File: config.mk
export PLATFORM = asap7
export DESIGN_NAME = multiplier_arbiter
export DESIGN_NICKNAME = d
export VERILOG_FILES = /design/src/rtl/multiplier_arbiter.sv
export SDC_FILE = /design/constraint.sdc
export NUM_CORES = 1
export LEC_CHECK = 0
export BUFFER_PORTS_ARGS = -buffer_cell BUFx2_ASAP7_75t_R
export CORE_MARGIN = 1
export CORE_UTILIZATION = 64
export CORNER = BC
export CTS_CLUSTER_DIAMETER = 40
export DETAILED_ROUTE_END_ITERATION = 10
export MAX_ROUTING_LAYER = M5
export PLACE_DENSITY_LB_ADDON = 0.2
export SETUP_SLACK_MARGIN = 30.0
export SYNTH_ARGS = -nofsm -noshare
export SYNTH_HDL_FRONTEND = slang
export SYNTH_SLANG_ARGS = --single-unit
File: constraint.sdc
# times in ps, capacitances in fF
create_clock -name i_w_clk -period 880 [get_ports i_w_clk]
set_input_delay 88 -clock i_w_clk [delete_from_list [all_inputs] [get_ports i_w_clk]]
set_output_delay 88 -clock i_w_clk [all_outputs]
set_load 2 [all_outputs]
File: src/rtl/multiplier_arbiter.sv
// ---------------------------------------------------------------------------
// multiplier_arbiter
//
// Two requesters share one sequential shift-add multiplier. A three-state
// FSM (IDLE -> COMPUTE -> DONE) serves one request at a time. When both
// requesters ask in the same IDLE cycle, the one not served last wins.
//
// Timing for one operation (W = p_data_width):
//   cycle 0      IDLE, o_w_gntX high (combinational); operands are captured
//                on the closing edge
//   cycles 1..W  COMPUTE, one multiplier bit per cycle
//   cycle W+1    DONE, o_w_doneX high and o_w_outX holds the new product
//   cycle W+2    IDLE again; the next grant can happen here
//
// Ports
//   i_w_clk              clock; all state changes on the rising edge
//   i_w_reset            asynchronous, active-low reset
//   i_w_req0/1           request from requester 0/1
//   i_w_a0/1, i_w_b0/1   unsigned W-bit operands for each requester
//   o_w_gnt0/1           grant, combinational, high only in IDLE
//   o_w_done0/1          one-cycle completion pulse, registered
//   o_w_out0/1           last 2W-bit product for each requester, registered
//   o_w_busy             high in every state except IDLE, registered
//   o_w_owner            index of the requester being served, registered
// ---------------------------------------------------------------------------
module multiplier_arbiter #(
    parameter int p_data_width = 7
) (
    input  logic                        i_w_clk,
    input  logic                        i_w_reset,
    input  logic                        i_w_req0,
    input  logic [p_data_width-1:0]     i_w_a0,
    input  logic [p_data_width-1:0]     i_w_b0,
    input  logic                        i_w_req1,
    input  logic [p_data_width-1:0]     i_w_a1,
    input  logic [p_data_width-1:0]     i_w_b1,
    output logic                        o_w_gnt0,
    output logic                        o_w_gnt1,
    output logic                        o_w_done0,
    output logic                        o_w_done1,
    output logic [2*p_data_width-1:0]   o_w_out0,
    output logic [2*p_data_width-1:0]   o_w_out1,
    output logic                        o_w_busy,
    output logic                        o_w_owner
);

    localparam int W         = p_data_width;
    localparam int c_cnt_w   = (W > 1) ? $clog2(W) : 1;
    localparam logic [c_cnt_w-1:0] c_cnt_init = c_cnt_w'(W - 1);
    localparam logic [c_cnt_w-1:0] c_cnt_one  = c_cnt_w'(1);

    typedef enum logic [1:0] {
        S_IDLE    = 2'd0,
        S_COMPUTE = 2'd1,
        S_DONE    = 2'd2
    } t_state;

    t_state             r_state;
    logic [c_cnt_w-1:0] r_cnt;
    logic [2*W-1:0]     r_a;        // multiplicand, shifted left each step
    logic [W-1:0]       r_b;        // multiplier, shifted right each step
    logic [2*W-1:0]     r_acc;      // running partial product
    logic               r_owner;
    logic               r_busy;
    logic               r_last;     // requester served most recently

    logic               w_idle;
    logic               w_gnt0;
    logic               w_gnt1;
    logic               w_any_gnt;
    logic [W-1:0]       w_sel_a;
    logic [W-1:0]       w_sel_b;
    logic [2*W-1:0]     w_acc_next;
    logic               w_last_step;

    // -----------------------------------------------------------------------
    // Grant decode. Gated by reset so no grant appears while reset is held.
    // On a tie the requester other than r_last wins; r_last resets to 1 so
    // requester 0 wins the first tie.
    // -----------------------------------------------------------------------
    assign w_idle    = (r_state == S_IDLE) && i_w_reset;
    assign w_gnt0    = w_idle && i_w_req0 && (!i_w_req1 || r_last);
    assign w_gnt1    = w_idle && i_w_req1 && (!i_w_req0 || !r_last);
    assign w_any_gnt = w_gnt0 || w_gnt1;

    assign w_sel_a = w_gnt1 ? i_w_a1 : i_w_a0;
    assign w_sel_b = w_gnt1 ? i_w_b1 : i_w_b0;

    // One shift-add step: add the shifted multiplicand when the current
    // multiplier bit is set. Zero operands still take all W steps.
    assign w_acc_next  = r_acc + (r_b[0] ? r_a : '0);
    assign w_last_step = (r_state == S_COMPUTE) && (r_cnt == '0);

    // -----------------------------------------------------------------------
    // Main FSM and datapath
    // -----------------------------------------------------------------------
    always_ff @(posedge i_w_clk or negedge i_w_reset) begin
        if (!i_w_reset) begin
            r_state <= S_IDLE;
            r_cnt   <= '0;
            r_a     <= '0;
            r_b     <= '0;
            r_acc   <= '0;
            r_owner <= 1'b0;
            r_busy  <= 1'b0;
            r_last  <= 1'b1;
        end else begin
            case (r_state)
                S_IDLE: begin
                    if (w_any_gnt) begin
                        r_owner <= w_gnt1;
                        r_a     <= {{W{1'b0}}, w_sel_a};
                        r_b     <= w_sel_b;
                        r_acc   <= '0;
                        r_cnt   <= c_cnt_init;
                        r_busy  <= 1'b1;
                        r_state <= S_COMPUTE;
                    end
                end

                S_COMPUTE: begin
                    r_acc <= w_acc_next;
                    r_a   <= r_a << 1;
                    r_b   <= r_b >> 1;
                    if (r_cnt == '0) begin
                        r_state <= S_DONE;
                    end else begin
                        r_cnt <= r_cnt - c_cnt_one;
                    end
                end

                S_DONE: begin
                    // Pointer moves as DONE closes so the very next IDLE
                    // cycle already favours the other requester.
                    r_last  <= r_owner;
                    r_busy  <= 1'b0;
                    r_state <= S_IDLE;
                end

                default: begin
                    r_state <= S_IDLE;
                    r_busy  <= 1'b0;
                end
            endcase
        end
    end

    // -----------------------------------------------------------------------
    // Per-requester result registers. The product and done pulse are loaded
    // on the edge that closes the final COMPUTE step, so both are visible
    // throughout the DONE cycle. Only the owner's registers change.
    // -----------------------------------------------------------------------
    logic [2*W-1:0] w_out  [2];
    logic           w_done [2];

    genvar gi;
    generate
        for (gi = 0; gi < 2; gi++) begin : g_req
            logic [2*W-1:0] r_out;
            logic           r_done;
            logic           w_finish;

            assign w_finish = w_last_step && (r_owner == 1'(gi));

            always_ff @(posedge i_w_clk or negedge i_w_reset) begin
                if (!i_w_reset) begin
                    r_out  <= '0;
                    r_done <= 1'b0;
                end else begin
                    r_done <= w_finish;
                    if (w_finish) begin
                        r_out <= w_acc_next;
                    end
                end
            end

            assign w_out[gi]  = r_out;
            assign w_done[gi] = r_done;
        end
    endgenerate

    assign o_w_gnt0  = w_gnt0;
    assign o_w_gnt1  = w_gnt1;
    assign o_w_done0 = w_done[0];
    assign o_w_done1 = w_done[1];
    assign o_w_out0  = w_out[0];
    assign o_w_out1  = w_out[1];
    assign o_w_busy  = r_busy;
    assign o_w_owner = r_owner;

endmodule
==> flow_summary.yaml, run 1 <==
yosys:
  synth_comb_area_leader: "simple AND/OR/NAND/NOR gates"
  synth_ff_type: "DFFASRHQNx1"
  netlist_area_um2: 74.36
  synth_xor_area_share_pct: 6.294
  yosysWarnings: 1
  yosysSeqAreaShare_pct: 37.22
  synthArstFlopShare_pct: 100.0
  synth.distinct_cells: 40
  yosys.area_share.adder_pct: 1.333
  synth_compound_area_share_pct: 22.49
  syn_avg_cell_area_um2: 0.1337
  synth-seq-cells: 73
  syn_inst: 556
  synth-simple-area-share_pct: 22.86
routing:
  wl_per_cell_um: 1.899
  viasPerCell: 7.258
  drtPass1Iterations: 4
  postRouteAntennaNets: 0
  num_vias: 5378
  drc: 0
  drt-total-wl_um: 1407
  drt_iter0_markers: 81
run_status:
  status: "completed"
power:
  finalPower_uw: 804.2
  leakagePower_uw: 0.04203
  power_density_mw_per_mm2: 9759
  ir_drop_mv: 4.362
sta:
  fin_worst_skew_ps: 3.374
  worst_slew_pin_slew_ps: 207.3
  period_share_pct: 44.78
  hold_slack_ps: 38.64
  finalSetupViolCount: 0
  fin_tns_setup_ps: 0
  slew-limit-headroom_pct: 35.22
  hold_violations: 0
  fmax_mhz: 2538
  rsz0062_at_grt: "no"
  fin_crit_ps: 394.1
  slew_violations: 0
cells_and_area:
  syn_to_final_growth_pct: 10.82
  drive_gt1_share_pct: 32.73
  final_cell_area_um2: 82.41
  nets: 693
  n_antenna_cell: 0
clock_tree:
  cts-root-buf: "BUFx4"
  cts_tree: "built"
  clock_latency_ps: 47
  cts_buffer_depth: 2
  cts_resized: 0
  cts_sinks: 73
  htreeDepth: 3
  postCtsHoldBufs: 0
  clk_pin_slew_ps: 17
  post-cts-setup-buffers: 0
  cts_buffers: 9
floorplan:
  die_h_um: 12.78
  fp-row-count: 39
  start_util_pct: 65.71
  core_um2: 113.2
  io_pins: 66
  fp.dieW_um: 12.78
  dieArea_um2: 163.3
place:
  postPlaceCellArea_um2: 80.67
  io_buffers: 65
  gp_routability_congestion: 0.6605
  dp.final_hpwl_um: 1047
worst_setup_path:
  worstPathCellList: "NAND2x1 > OR3x1 > INVx1 > AND3x1 > AOI221x1 > OA211x2"
  arrival_ps: 428
  critPathMaxStageDelay_ps: 107
  crit_required_ps: 914
  critPathLaunchType: "flop"
  critPathMaxFanout: 41
  cp-end-kind: "flop"
  path_class: "reg2reg"
  cpMaxStageDelayCell: "NAND2x1"
min_path:
  hold_path_class: "reg2reg"
global_route:
  track_usage_pct: 14.15
  grt-ovfl-total: 0
  grt_pass1_vias: 4980
  grt_start_max_net_pins: 42
  grt_pass1_wl_um: 2327
job:
  cap_violations: 0
power by group:
group	internal, µW	switching (µW)	total [µW]
logic	223	223	445
registers	195	73.9	269
clock network	47.1	43.2	90.3
total	464	340	804
cell type report:
| cell class | count | area, µm² |
|---|---|---|
| multi-input combinational | 363 | 39.40 |
| fill | 626 | 30.75 |
| sequential | 73 | 27.67 |
| timing repair buffer | 67 | 4.913 |
| inverter | 73 | 3.222 |
| tie | 73 | 3.193 |
| tap | 78 | 2.274 |
| clock buffer | 13 | 1.633 |
| clock inverter | 1 | 0.1021 |
cell usage after synthesis, types with 2 or more instances:
master	instances	area share, %
NAND2x1	25	2.9
OR2x2	20	2.4
OR3x1	34	4.0
XOR2x2	3	0.65
AND3x1	20	2.4
OA21x2	24	3.3
OA31x2	2	0.59
OAI21x1	9	1.4
BUFx3	2	0.24
BUFx2	34	3.3
AOI21x1	8	1.3
BUFx4f	3	0.47
AO32x1	11	1.7
INVx2	2	0.16
BUFx6f	7	1.4
XNOR2x1	2	0.47
XNOR2x2	24	5.2
AND2x2	27	3.2
AND4x1	9	1.2
OA211x2	24	3.8
AOI221x1	5	1.4
OR4x1	12	1.6
OAI22x1	15	2.9
AOI22x1	2	0.39
MAJx2	6	1.1
AOI211x1	2	0.47
NOR2x1	27	3.2
INVx1	71	4.2
DFFASRHQNx1	73	37
OR5x1	9	1.4
AO221x1	3	0.59
AO21x1	33	3.9
sequential cells by signal, indices dropped and copies added (netlist names):
signal,count
o_w_done0,1
o_w_owner,1
o_w_busy,1
r_state,2
r_acc,14
r_last,1
o_w_out0,14
r_b,7
o_w_out1,14
r_a,14
r_cnt,3
o_w_done1,1
through the flow:
step / std cells / utilization [%] / worst slack [ps]
2_1_floorplan: 628 / - / 519.2
3_3_place_gp: 727 / 71.29 / 499.0
3_5_place_dp: 727 / 71.29 / 491.2
4_1_cts: 741 / 72.83 / 488.5
5_1_grt: 741 / 72.83 / 471.0
6_report: 741 / 72.83 / 485.9
cells by family after synthesis:
family,Yosys count
adders and majority gates,7
buffers and inverters,119
DFF,73
other,1
AOI/OAI and AO/OA,141
and+or+nand+nor,186
xor gates and xnor gates,29
cell usage in the layout, fill, tap and decap left out, drive strengths merged:
master / instances
AO32: 12
OA211: 24
AND2: 27
TIEHI: 73
OR5: 9
MAJ: 6
OA31: 2
AND3: 20
AOI22: 2
NOR3: 1
AO211: 1
OR4: 12
INV: 74
OA21: 24
NOR2: 27
OAI21: 9
DFFASRHQN: 73
AO221: 3
FA: 1
AOI211: 2
BUF: 80
OR3: 35
OR2: 20
AOI21: 8
NAND2: 25
AND4: 9
XOR2: 3
AO31: 1
AO21: 33
AOI221: 5
OAI22: 15
NAND3: 1
XNOR2: 26
per-layer routing:
| metal | wire [µm] | GRT usage (%) |
|---|---|---|
| M7 | 0 | - |
| M6 | 0 | - |
| M5 | 28 | 2.333 |
| M4 | 143 | 2.890 |
| M3 | 731 | 23.08 |
| M2 | 504 | 24.61 |
worst paths after layout:
kind | end | slack [ps] | depth (start not counted) | from
worst max-delay path | o_w_out1[12] | 486 | 6 | r_state[1]
worst min-delay path | r_b[1] | 39 | 1 | r_b[1]
worst max register to register | o_w_out1[12] | 486 | 6 | r_state[1]
worst min register to register | r_b[1] | 39 | 1 | r_b[1]
max in group asynchronous | r_last | 719 | 2 | i_w_reset
min in group asynchronous | r_a[6] | 55 | 1 | i_w_reset
worst max-delay path: cells and delay by family, from the launching register on:
kind            cells  cell delay [ps]
compound gates      2               31
buf+inv             1               61
flops               1               73
simple gates        3              202
No activity file was read; power rests on OpenSTA's default activity.
==> inputs of run 2 (changes only) <==
- CORE_UTILIZATION: 64 -> 60
- clock period: 880 -> 380 ps (I/O delays scaled with it)
==> run 2 against run 1 <==
  * Maximum frequency increased by 30%
  * Count of clock-buffer cells in the layout increased by 1
  * Critical path depth increased by 2
  * First-iteration DRC count increased by 72%
  * Global-route usage decreased by 1.2 points
  * Clock power increased by 140%
  * Die area increased by 5.6%
  * Critical path type unchanged
  * Register-to-register slack got worse by 410 ps
  * Critical endpoint is now o_w_out0[12]
  * Highest routed layer unchanged
==> flow_summary.yaml, run 2 (synthesized netlist as in run 1, its figures left out) <==
worst_setup_path:
  r2r_slack_ps: 77
  arrival_ps: 345
  path_class: "reg2reg"
  worstRegToRegCells: 8
  r2r-start: "r_b[0]"
  critPathLaunchType: "flop"
  r2r-end: "o_w_out0[12]"
  crit_required_ps: 422
  cp-end-kind: "flop"
  critPathMaxFanout: 48
floorplan:
  dieArea_um2: 172.4
  fp.dieW_um: 13.13
  fp-row-count: 40
  core_um2: 119.6
  io_pins: 66
  die_h_um: 13.13
  start_util_pct: 62.20
sta:
  hold_violations: 0
  fmax_mhz: 3299
  finalSetupViolCount: 0
  rsz0062_at_grt: "no"
  period_share_pct: 79.78
  fin_tns_setup_ps: 0
  slew_violations: 0
  hold_slack_ps: 9.357
  fin_worst_skew_ps: 4.191
  setup_ws_ps: 76.84
  slew-limit-headroom_pct: 50.03
  fin_crit_ps: 303.2
  worst_slew_pin_slew_ps: 159.9
place:
  pre_cts_ws_ps: 83.96
  gp_routability_congestion: 0.6013
  io_buffers: 65
  dp.final_hpwl_um: 1008
routing:
  drtPass1Iterations: 4
  postRouteAntennaNets: 0
  num_vias: 5338
  wl_per_cell_um: 1.845
  drt_iter0_markers: 139
  drc: 0
  drt-total-wl_um: 1380
  viasPerCell: 7.136
min_path:
  hold_path_class: "in2reg"
  holdPathEnd: "r_a[0]"
  hold_start: "i_w_a1[0]"
  holdPathStages: 2
job:
  cap_violations: 0
power:
  switching_share_pct: 41.87
  ir_drop_mv: 11.18
  clkPwrFrac_pct: 11.6
  power_density_mw_per_mm2: 22540
  pwr-share-comb_pct: 55.8
  p_seq_share_pct: 32.6
  leakagePower_uw: 0.04263
  intPower_uw: 1087
  switchingPower_uw: 783.2
clock_tree:
  cts-root-buf: "BUFx4"
  post-cts-setup-buffers: 0
  cts_sinks: 73
  cts_buffers: 9
  clk_pin_slew_ps: 17
  clock_latency_ps: 48
  cts_resized: 0
  htreeDepth: 3
  postCtsHoldBufs: 0
  cts_tree: "built"
  cts_buffer_depth: 2
cells_and_area:
  n_antenna_cell: 0
  syn_to_final_growth_pct: 11.59
  final_cell_mix: "DFFASRHQNx1 (73), TIEHIx1 (73), INVx1 (71)"
  fin_util_pct: 69.40
  nets: 697
  drive_gt1_share_pct: 33.23
run_status:
  status: "completed"
global_route:
  grt_start_max_net_pins: 74
  grt_pass1_vias: 4900
  grt_pass1_wl_um: 2295
  grt-ovfl-total: 0
  track_usage_pct: 12.92
## run 2: cell count changes in the layout (fill, tap and decap cells not counted)
cell / before / now
INVx3: 0 / 1
BUFx2: 66 / 67
BUFx12: 2 / 3
BUFx6f: 0 / 1
BUFx3: 2 / 5
BUFx8: 1 / 0
INVx5: 1 / 0
## run 2: final cells by class
type,instances,area (µm²)
repair buffers,71,5.322
clock buffers,14,1.764
well taps,80,2.333
flip-flops and latches,73,27.67
multi-input cells,363,39.40
tie cells,73,3.193
clock inverters,1,0.07290
fillers,646,36.58
inverters,73,3.222
## run 2: how the worst max path moves through the flow
stage	from	endpoint	cells past startpoint
after floorplan	r_b[0]	o_w_out1[12]	14
after global placement	r_b[0]	o_w_out1[12]	8
after detailed placement	r_b[0]	o_w_out1[12]	8
after CTS	r_b[0]	o_w_out0[12]	8
after global routing	r_b[0]	o_w_out1[12]	8
final	r_b[0]	o_w_out0[12]	8
## run 2: worst max-delay path, cell delays in order, from the launching register on
cell and delay, ps:
DFFASRHQNx1 46, BUFx3 49, INVx2 32, OA21x2 22, OR3x1 20, AO32x1 32
AO31x2 30, OR4x1 29, OA211x2 27
## run 2: power groups by stage
| stage | clock [µW] | sequential [µW] | combinational, µW |
|---|---|---|---|
| 2_1_floorplan | 0 | 532 | 1030 |
| 5_1_grt | 227 | 619 | 1090 |
| 4_1_cts | 218 | 609 | 1040 |
| 3_5_place_dp | 0 | 616 | 1040 |
| 6_report | 216 | 609 | 1040 |
| 3_3_place_gp | 0 | 613 | 1030 |
## run 2: per-layer routing
layer	wire length [µm]	global-route usage [%]
M7	0	-
M6	0	-
M5	27	2.446
M4	149	2.712
M3	690	20.07
M2	513	23.24
## run 2: per-stage QoR
stage / instance area (µm²) / total power [µW] / std cells
4_1_cts: 82.97 / 1872 / 748
5_1_grt: 82.97 / 1938 / 748
3_5_place_dp: 81.14 / 1658 / 733
3_3_place_gp: 81.14 / 1642 / 733
6_report: 82.97 / 1870 / 748
2_1_floorplan: 77.64 / 1561 / 628
==> inputs of run 3 (changes only) <==
- ABC_AREA: not set -> 1
- CORE_UTILIZATION: 60 -> 59
- clock period: 380 -> 320 ps (I/O delays scaled with it)
==> run 3 against run 2 <==
  * Global-route usage is 0.52 points lower
  * Total power is 11% higher
  * Die area is 6.4% lower
  * Sequential power is 7.1% higher
  * Synthesized area is 9.1% lower
  * Worst setup slack worse by 20 ps
  * Critical path type unchanged
==> flow_summary.yaml, run 3 <==
cells_and_area:
  final_common_cell: "INVx1"
  n_antenna_cell: 0
  nFillCells: 607
  nets: 665
  drive_gt1_share_pct: 26.84
  syn_to_final_growth_pct: 16.78
  final_cell_mix: "INVx1 (83), BUFx2 (78), DFFASRHQNx1 (73), TIEHIx1 (73), NOR2x1 (52)"
routing:
  wl_per_cell_um: 1.678
  viasPerCell: 6.316
  drtPass1Iterations: 4
  drt_iter0_markers: 102
  postRouteAntennaNets: 0
  drt-total-wl_um: 1200
  num_vias: 4516
  drc: 0
sta:
  fmax_mhz: 3794
  fin_tns_setup_ps: 0
  finalSetupViolCount: 0
  fin_worst_skew_ps: 3.562
  fin_crit_ps: 263.5
  worst_slew_pin_slew_ps: 123.2
  rsz0062_at_grt: "no"
  hold_violations: 0
  hold_slack_ps: 5.119
  period_share_pct: 82.36
  slew-limit-headroom_pct: 61.50
  slew_violations: 0
global_route:
  grt_pass1_vias: 4258
  grt_pass1_wl_um: 2021
  grt-ovfl-total: 0
  grt_start_max_net_pins: 74
  track_usage_pct: 12.40
place:
  dp.final_hpwl_um: 952.8
  io_buffers: 65
  gp_routability_congestion: 0.6380
clock_tree:
  htreeDepth: 3
  cts_buffers: 9
  clock_latency_ps: 47
  cts_sinks: 73
  cts-root-buf: "BUFx4"
  cts_resized: 0
  clk_pin_slew_ps: 18
  cts_tree: "built"
  cts_buffer_depth: 2
  post-cts-setup-buffers: 0
yosys:
  syn_avg_cell_area_um2: 0.1385
  synthArstFlopShare_pct: 100.0
  yosysSeqAreaShare_pct: 40.94
  synth-seq-cells: 73
  yosysMostFrequentCell: "INVx1"
  yosysTopAreaCellShare_pct: 40.94
  netlist_area_um2: 67.59
  syn_inst: 488
  synth_area_leader_cell: "DFFASRHQNx1"
  synth.distinct_cells: 31
  synth_top_cells_by_count: "INVx1 (83), DFFASRHQNx1 (73), NOR2x1 (52)"
  synth_ff_type: "DFFASRHQNx1"
  synth_area_leaders: "DFFASRHQNx1 (41%), NOR2x1 (6.7%), AOI21x1 (6.4%)"
  yosysWarnings: 1
worst_setup_path:
  critPathMaxFanout: 21
  cp_common_cell: "INVx2"
  cp_top_family: "simple AND/OR/NAND/NOR gates"
  crit_required_ps: 362
  crit_buf_inv: 2
  worstPathCellList: "AND3x1 > NAND2x1 > INVx2 > NOR2x2 > AND2x4 > INVx2 > NOR2x1 > AO21x1"
  arrival_ps: 305
  cpMaxStageDelayCell: "DFFASRHQNx1"
  critPathLaunchType: "flop"
  cp-end-kind: "flop"
  path_class: "reg2reg"
  critPathMaxStageDelay_ps: 50
min_path:
  hold_path_class: "in2async"
floorplan:
  io_pins: 66
  dieArea_um2: 161.4
  fp-row-count: 39
  core_um2: 112.0
  fp.dieW_um: 12.70
  start_util_pct: 60.34
  die_h_um: 12.70
power:
  ir_drop_mv: 11.72
  leakagePower_uw: 0.03751
  power_density_mw_per_mm2: 26420
job:
  cap_violations: 0
run_status:
  status: "completed"
run 3: changes by cell type after synthesis, sizes merged, moves of 21 or more:
| cell | before | now |
|---|---|---|
| OA211 | 24 | 1 |
| NOR2 | 27 | 62 |
| OAI21 | 9 | 31 |
| OR3 | 35 | 0 |
| BUF | 46 | 20 |
| XNOR2 | 26 | 1 |
| AOI21 | 8 | 37 |
| XOR2 | 3 | 24 |
run 3: worst paths after layout:
kind | cells past startpoint | start | slack, ps | end
min in group i_w_clk | 4 | i_w_b1[2] | 8 | r_b[2]
max in group asynchronous | 2 | i_w_reset | 270 | r_last
hold / removal | 2 | i_w_reset | 5 | r_acc[11]
setup / recovery | 8 | r_state[0] | 56 | r_b[6]
hold reg to reg | 1 | r_b[2] | 38 | r_b[2]
setup reg to reg | 8 | r_state[0] | 56 | r_b[6]
run 3: routing by layer:
layer	global-route usage, %	wire [µm]	up-vias	share of wire [%]
M5	2.723	31	0	2.6
M7	-	0	-	0
M2	23.10	457	2467	38
M3	18.67	595	247	50
M4	2.271	115	36	9.6
M1	-	-	1766	-
M6	-	0	0	0
run 3: cell families (layout without fill, tap and decap cells):
group / Yosys count / in the layout / share of synthesized area (%)
simple gates: 125 / 125 / 18.29
buf+inv: 107 / 184 / 8.693
xor+xnor: 25 / 25 / 5.975
fa+ha+maj: 1 / 1 / 0.3020
compound gates: 156 / 156 / 25.73
flops: 73 / 73 / 40.94
other cells: 1 / 73 / 0.06471
run 3: report_power, final:
part / internal (µW) / switching (µW) / total, µW / leakage (µW)
Clock: 139 / 114 / 253 / 0.00151
Sequential: 532 / 120 / 652 / 0.00804
Combinational: 493 / 687 / 1180 / 0.0280
Total: 1160 / 920 / 2090 / 0.0375
run 3: worst register-to-register path, stage delays in order (launching register included):
cell         delay [ps]
DFFASRHQNx1          50
AND3x1               25
NAND2x1              11
INVx2                24
NOR2x2               34
AND2x4               35
INVx2                43
NOR2x1               18
AO21x1               18
run 3: what timing repair did:
| item | 4_1_cts | 5_1_grt |
|---|---|---|
| hold endpoints to repair | 11 | 0 |
| hold buffers | 11 | 0 |
| endpoints found under the setup margin | 0 | 0 |
run 3: stage by stage:
| stage | power, µW | area, µm² | cells | worst slack, ps | utilization (%) |
|---|---|---|---|---|---|
| finish | 2085 | 78.94 | 715 | 56.45 | 70.47 |
| CTS | 2094 | 78.94 | 715 | 59.38 | 70.47 |
| global route | 2168 | 78.94 | 715 | 42.40 | 70.47 |
| detailed placement | 1841 | 76.24 | 688 | 63.62 | 68.06 |
| global placement | 1820 | 76.24 | 688 | 67.88 | 68.06 |
| floorplan | 1692 | 70.74 | 560 | 81.79 | - |
run 3: area by class of cell:
cell class / count / area [µm²] / share of cell area (%)
multi-input cells: 307 / 34.00 / 43.07
flip-flops and latches: 73 / 27.67 / 35.06
repair buffers: 81 / 6.036 / 7.647
inverters: 87 / 3.864 / 4.895
tie cells: 73 / 3.193 / 4.045
well taps: 78 / 2.274 / 2.881
clock buffers: 15 / 1.823 / 2.309
clock inverters: 1 / 0.07290 / 0.09235
